`src/rtl/br_pdc.sv`:
```
`default_nettype none
// ============================================================================
// Module   : br_pdc
// Brief    : Fetch-stage branch predictor. Direct-mapped BTB with per-entry
//            2-bit saturating counters; predicts the next fetch address for a
//            two-slot, 8-byte fetch group and emits a 64-bit prediction word
//            per slot. Trained from the execute-stage resolution port.
// Revision : 1.0 - initial release
// ============================================================================
module br_pdc #(
    parameter int IDX_W = 6,
    parameter int TAG_W = 10
) (
    input  logic        clk,
    input  logic        rst,
    input  logic        fetch_valid,
    input  logic        fetch_stall,
    input  logic        fetch_flush,
    input  logic [31:0] fetch_pc,
    output logic        pred_valid,
    output logic [31:0] pred_npc,
    output logic [63:0] pre0,
    output logic [63:0] pre1,
    input  logic        upd_valid,
    input  logic [31:0] upd_pc,
    input  logic        upd_taken,
    input  logic        upd_uncond,
    input  logic [31:0] upd_target
);

    localparam int DEPTH = 1 << IDX_W;

    // BTB storage, kept in flops so reset can clear every entry in one cycle
    logic             r_valid [DEPTH];
    logic [TAG_W-1:0] r_tag   [DEPTH];
    logic [29:0]      r_tgt   [DEPTH];
    logic [1:0]       r_ctr   [DEPTH];

    // ------------------------------------------------------------------
    // Lookup side: both slots of the group read the table in parallel
    // ------------------------------------------------------------------
    logic [IDX_W-1:0] w_idx  [2];
    logic [63:0]      w_word [2];
    logic [1:0]       w_en;
    logic [1:0]       w_hit;
    logic [1:0]       w_tkn;
    logic [1:0]       w_own;
    logic [TAG_W-1:0] w_ftag;
    logic [31:0]      w_seq_npc;
    logic [31:0]      w_npc;

    // Both slots share every pc bit above bit 2, so they share the tag
    assign w_ftag    = fetch_pc[IDX_W+TAG_W+1:IDX_W+2];
    assign w_seq_npc = {fetch_pc[31:3] + 29'd1, 3'b000};

    // Slot 0 owns the redirect whenever it is taken; slot 1 only otherwise
    assign w_own = {w_tkn[1] & ~w_tkn[0], w_tkn[0]};

    generate
        for (genvar s = 0; s < 2; s++) begin : g_slot
            localparam logic c_slot_bit = (s == 1) ? 1'b1 : 1'b0;

            // Slot pc bit 2 is the slot number; the rest comes from fetch_pc
            assign w_idx[s] = {fetch_pc[IDX_W+1:3], c_slot_bit};

            // A fetch entering mid-group (pc[2]=1) skips slot 0
            if (s == 0) begin : g_en0
                assign w_en[s] = ~fetch_pc[2];
            end else begin : g_en1
                assign w_en[s] = 1'b1;
            end

            assign w_hit[s] = w_en[s] & r_valid[w_idx[s]]
                            & (r_tag[w_idx[s]] == w_ftag);
            assign w_tkn[s] = w_hit[s] & r_ctr[w_idx[s]][1];

            assign w_word[s] = w_en[s] ?
                {27'd0, w_hit[s], w_own[s], r_ctr[w_idx[s]], w_tkn[s],
                 (w_hit[s] ? {r_tgt[w_idx[s]], 2'b00} : 32'd0)} : 64'd0;
        end
    endgenerate

    assign w_npc = w_tkn[0] ? {r_tgt[w_idx[0]], 2'b00} :
                   w_tkn[1] ? {r_tgt[w_idx[1]], 2'b00} : w_seq_npc;

    // ------------------------------------------------------------------
    // Update side: read-modify-write of the entry addressed by upd_pc
    // ------------------------------------------------------------------
    logic [IDX_W-1:0] w_uidx;
    logic [TAG_W-1:0] w_utag;
    logic             w_uhit;
    logic [1:0]       w_uctr;
    logic [1:0]       w_nctr;

    assign w_uidx = upd_pc[IDX_W+1:2];
    assign w_utag = upd_pc[IDX_W+TAG_W+1:IDX_W+2];
    assign w_uhit = r_valid[w_uidx] & (r_tag[w_uidx] == w_utag);
    assign w_uctr = r_ctr[w_uidx];

    // Next counter value for a hit: jumps pin to strongly taken, branches saturate
    always_comb begin
        w_nctr = w_uctr;
        if (upd_uncond) begin
            w_nctr = 2'b11;
        end else if (upd_taken) begin
            if (w_uctr != 2'b11) w_nctr = w_uctr + 2'd1;
        end else begin
            if (w_uctr != 2'b00) w_nctr = w_uctr - 2'd1;
        end
    end

    // Table write; lookups this cycle still see the pre-update contents
    always_ff @(posedge clk) begin
        if (rst) begin
            for (int i = 0; i < DEPTH; i++) begin
                r_valid[i] <= 1'b0;
                r_ctr[i]   <= 2'b01;
            end
        end else if (upd_valid) begin
            if (w_uhit) begin
                r_ctr[w_uidx] <= w_nctr;
                if (upd_taken) r_tgt[w_uidx] <= upd_target[31:2];
            end else if (upd_taken) begin
                r_valid[w_uidx] <= 1'b1;
                r_tag[w_uidx]   <= w_utag;
                r_tgt[w_uidx]   <= upd_target[31:2];
                r_ctr[w_uidx]   <= upd_uncond ? 2'b11 : 2'b10;
            end
        end
    end

    // Registered prediction outputs: flush beats stall, stall holds everything
    always_ff @(posedge clk) begin
        if (rst || fetch_flush) begin
            pred_valid <= 1'b0;
            pred_npc   <= 32'd0;
            pre0       <= 64'd0;
            pre1       <= 64'd0;
        end else if (!fetch_stall) begin
            pred_valid <= fetch_valid;
            pred_npc   <= fetch_valid ? w_npc     : 32'd0;
            pre0       <= fetch_valid ? w_word[0] : 64'd0;
            pre1       <= fetch_valid ? w_word[1] : 64'd0;
        end
    end

    // Address bits below word alignment and above the tag carry no information
    logic w_unused;
    assign w_unused = ^{fetch_pc[1:0], upd_pc[1:0], upd_pc[31:IDX_W+TAG_W+2],
                        upd_target[1:0]};

endmodule
`default_nettype wire

```
`config.mk`:
```
export PLATFORM = ihp-sg13g2
export DESIGN_NAME = br_pdc
export DESIGN_NICKNAME = d
export VERILOG_FILES = /design/src/rtl/br_pdc.sv
export SDC_FILE = /design/constraint.sdc
export NUM_CORES = 2
export LEC_CHECK = 0
export BUFFER_PORTS_ARGS = -buffer_cell sg13g2_buf_2
export CORE_MARGIN = 20
export CORE_UTILIZATION = 55
export DETAILED_ROUTE_END_ITERATION = 10
export PLACE_DENSITY = 0.74
export SLEW_MARGIN = 20
export SYNTH_ARGS = -nofsm -noshare
export SYNTH_HDL_FRONTEND = slang
export SYNTH_SLANG_ARGS = --single-unit
export TNS_END_PERCENT = 20
```
`constraint.sdc`:
```
create_clock -name clk -period 4.9 [get_ports clk]
set_input_delay 0.245 -clock clk [delete_from_list [all_inputs] [get_ports clk]]
set_output_delay 0.245 -clock clk [all_outputs]
set_load 0.02 [all_outputs]
```
==> impl_metrics.toml <==
[status]
outcome = "finished with violations"
violations = "fanout limit"

[sta]
drv_fanout = 3
final.period_utilization_pct = 83.1
rsz0062_at_grt = "no"
setup_viol = 0
hold_viol_final = 0
fin_skew_ns = 0.0304
final-max-slew-violation-count = 0
worstMarginPinSlew_ns = 1.04
max_freq_mhz = 245
final.min_clock_period_ns = 4.07
tns_ns = 0
slew_headroom_pct = 58.5

[global_routing]
antenna_found_initial = 11
grt_pass1_vias = 99800
grt_overflow = 0
grt_max_degree = 17
grt_pass1_wl_um = 919000
track_usage_pct = 15.3

[clocking]
cts_buffer_depth = 4
cts_root_buffer = "buf_16"
htree_levels = 6
cts_resized = 0
cts_buffers = 438
holdBufCountCts = 45
cts.sinks = 2852
cts_tree = "done"
clk_pin_slew_ns = 0.03
worstSkewPairLatency_ns = 0.49
postCtsSetupBuffers = 0

[synth]
synth_comb_area_leader = "multiplexers"
synth-xor-area-share_pct = 0.238
ys_seq_elements = 2852
synth_cell_type_count = 37
synth_area_mm2 = 0.262
synth-compound-area-share_pct = 3.71
yosys_most_used_dff = "dfrbpq_1"
synth.mux.area_fraction_pct = 32.6
synthCells = 10300
ys_warn_count = 1
synth-seq-area-share_pct = 53.3
yosys.area_share.simple_pct = 4.03
syn_area_per_cell_um2 = 25.5

[worst_setup_path]
crit_path_end_kind = "flip-flop"
r2r-end = "r_ctr[62][1]$_SDFFCE_PN0P_"
crit_start = "upd_pc[4]"
reg2reg_depth = 14
worst-r2r-setup-slack_ns = 1.57
r2r-start = "r_tag[57][9]$_DFFE_PP_"
critPathArrivalTime_ns = 4.41
crit_required_ns = 5.24
critPathKind = "input port to flip-flop"
cp_max_fo = 8
start_kind = "input port"

[layout]
synthToLayoutAreaGrowth_pct = 16.5
layout_commonest_cell = "mux2_1"
finalInstanceArea_mm2 = 0.306
layout-drive-gt1-share_pct = 6.89
nets = 14300
mostFrequentLayoutCells = "mux2_1, dfrbpq_1, tiehi"

[die]
die_area_mm2 = 0.534
die_w_um = 731
die_y_um = 731
tap-cell-count = 0
start_util_pct = 55.5
core_area_mm2 = 0.472
row_count = 181
ios = 265

[detailed_routing]
drt-initial-drc-count = 7589
vias = 97800
drc = 0
routed_via_density = 6.89
drt-metal2-wl_um = 312000
wl_um = 661000
wl_metal4_um = 35600
ant_nets = 0
wl_metal3_um = 307000
drt-wirelength-per-cell_um = 46.5
drt_pass1_iterations = 5

[power]
power_density_mw_per_mm2 = 189
ir_worst_vdd_uv = 13900
p_leak_nw = 12600

[placed_design]
portBuffers = 184
gp_congestion = 0.579
postPlaceCellArea_mm2 = 0.284
post-dp-hpwl_um = 511000

[flow_run]
drv_cap = 0

[hold_path]
holdPathEnd = "r_ctr[37][0]$_SDFFCE_PN1P_"
hold_depth = 5
hold_start = "upd_uncond"
hold_path_class = "input port to flip-flop"
## worst max-delay path, stage by stage
cell and delay [ns]:
buf_2 0.17, buf_1 0.28, nor2b_1 0.36, buf_1 0.32
buf_1 0.25, a221oi_1 0.22, a21oi_1 0.07, o21ai_1 0.26
nand4_1 0.34, or3_1 0.22, a22oi_1 0.18, nand4_1 0.27
buf_4 0.17, buf_4 0.11, buf_1 0.16, buf_1 0.20
buf_1 0.20, nor4_1 0.25, a221oi_1 0.09
## synth_stat cells (all sizes together) (32+ instances only)
master     n  share of area [%]
a21oi    244               0.84
a221oi   164               0.91
a22oi    171               0.71
and2      79               0.27
buf     1412                5.9
dfrbpq  2852                 53
inv       98               0.21
mux2    2901                 20
mux4     863                 13
nand2    186               0.51
nand2b    93               0.32
nand3     39               0.13
nor2     328               0.91
nor2b     96               0.33
nor3     112               0.39
nor4     173               0.73
o21ai    329                1.1
xnor2     32               0.18
## per-stage QoR
step	hold WS [ns]	total power [W]	std cells	utilization [%]	setup slack [ns]
CTS	0.00473	0.0576	14200	64.7	1.21
global route	0.0771	0.0588	14200	64.7	0.897
floorplan	0.286	0.0360	13200	-	2.54
finish	0.185	0.0579	14200	64.7	0.826
detailed placement	0.291	0.0369	13700	60.1	0.592
global placement	0.288	0.0368	13700	60.1	0.717
## flip-flops by register name, summed over array words and instances (netlist names)
register,flops
r_tgt,1920
r_tag,640
r_ctr,128
r_valid,64
pre1,35
pre0,34
pred_npc,30
pred_valid,1
## worst max path at each step
stage                                      end  slack, ns
floorplan               r_tag[10][0]$_DFFE_PP_       2.54
global placement        r_tag[58][2]$_DFFE_PP_       0.72
detailed placement      r_tag[58][3]$_DFFE_PP_       0.59
CTS                 r_ctr[21][0]$_SDFFCE_PN1P_       1.21
global route         r_ctr[3][0]$_SDFFCE_PN1P_       0.90
finish              r_ctr[21][0]$_SDFFCE_PN1P_       0.83
## power by group
group | switching (W) | internal [W]
logic | 0.00182 | 0.00173
registers | 0.000425 | 0.0328
clock network | 0.00726 | 0.0138
total | 0.00951 | 0.0484
## logic make-up after synthesis
kind of cell           count (synthesis)
flip-flops                          2852
AND/OR/NAND/NOR                     1200
AO/OA/AOI/OAI                        932
buffers and inverters               1510
XOR/XNOR                              43
multiplexers                        3764
other                                  2
## metal layers
metal	track usage [%]	part of all wire (%)	up-vias
Metal1	-	-	46000
Metal3	26.1	47	4128
Metal5	0.347	0.90	-
Metal2	34.5	47	47400
Metal4	0.895	5.4	235
## cell type report
class | count | area [µm²]
fillers | 20600 | 167000
flip-flops and latches | 2852 | 140000
multi-input cells | 5939 | 106000
tie cells | 2912 | 21100
clock buffers | 466 | 21100
repair buffers | 1921 | 16600
inverters | 98 | 541
diodes | 14 | 76.2
clock inverters | 1 | 5.44
Note: power is estimated with default switching activity, not from simulation.
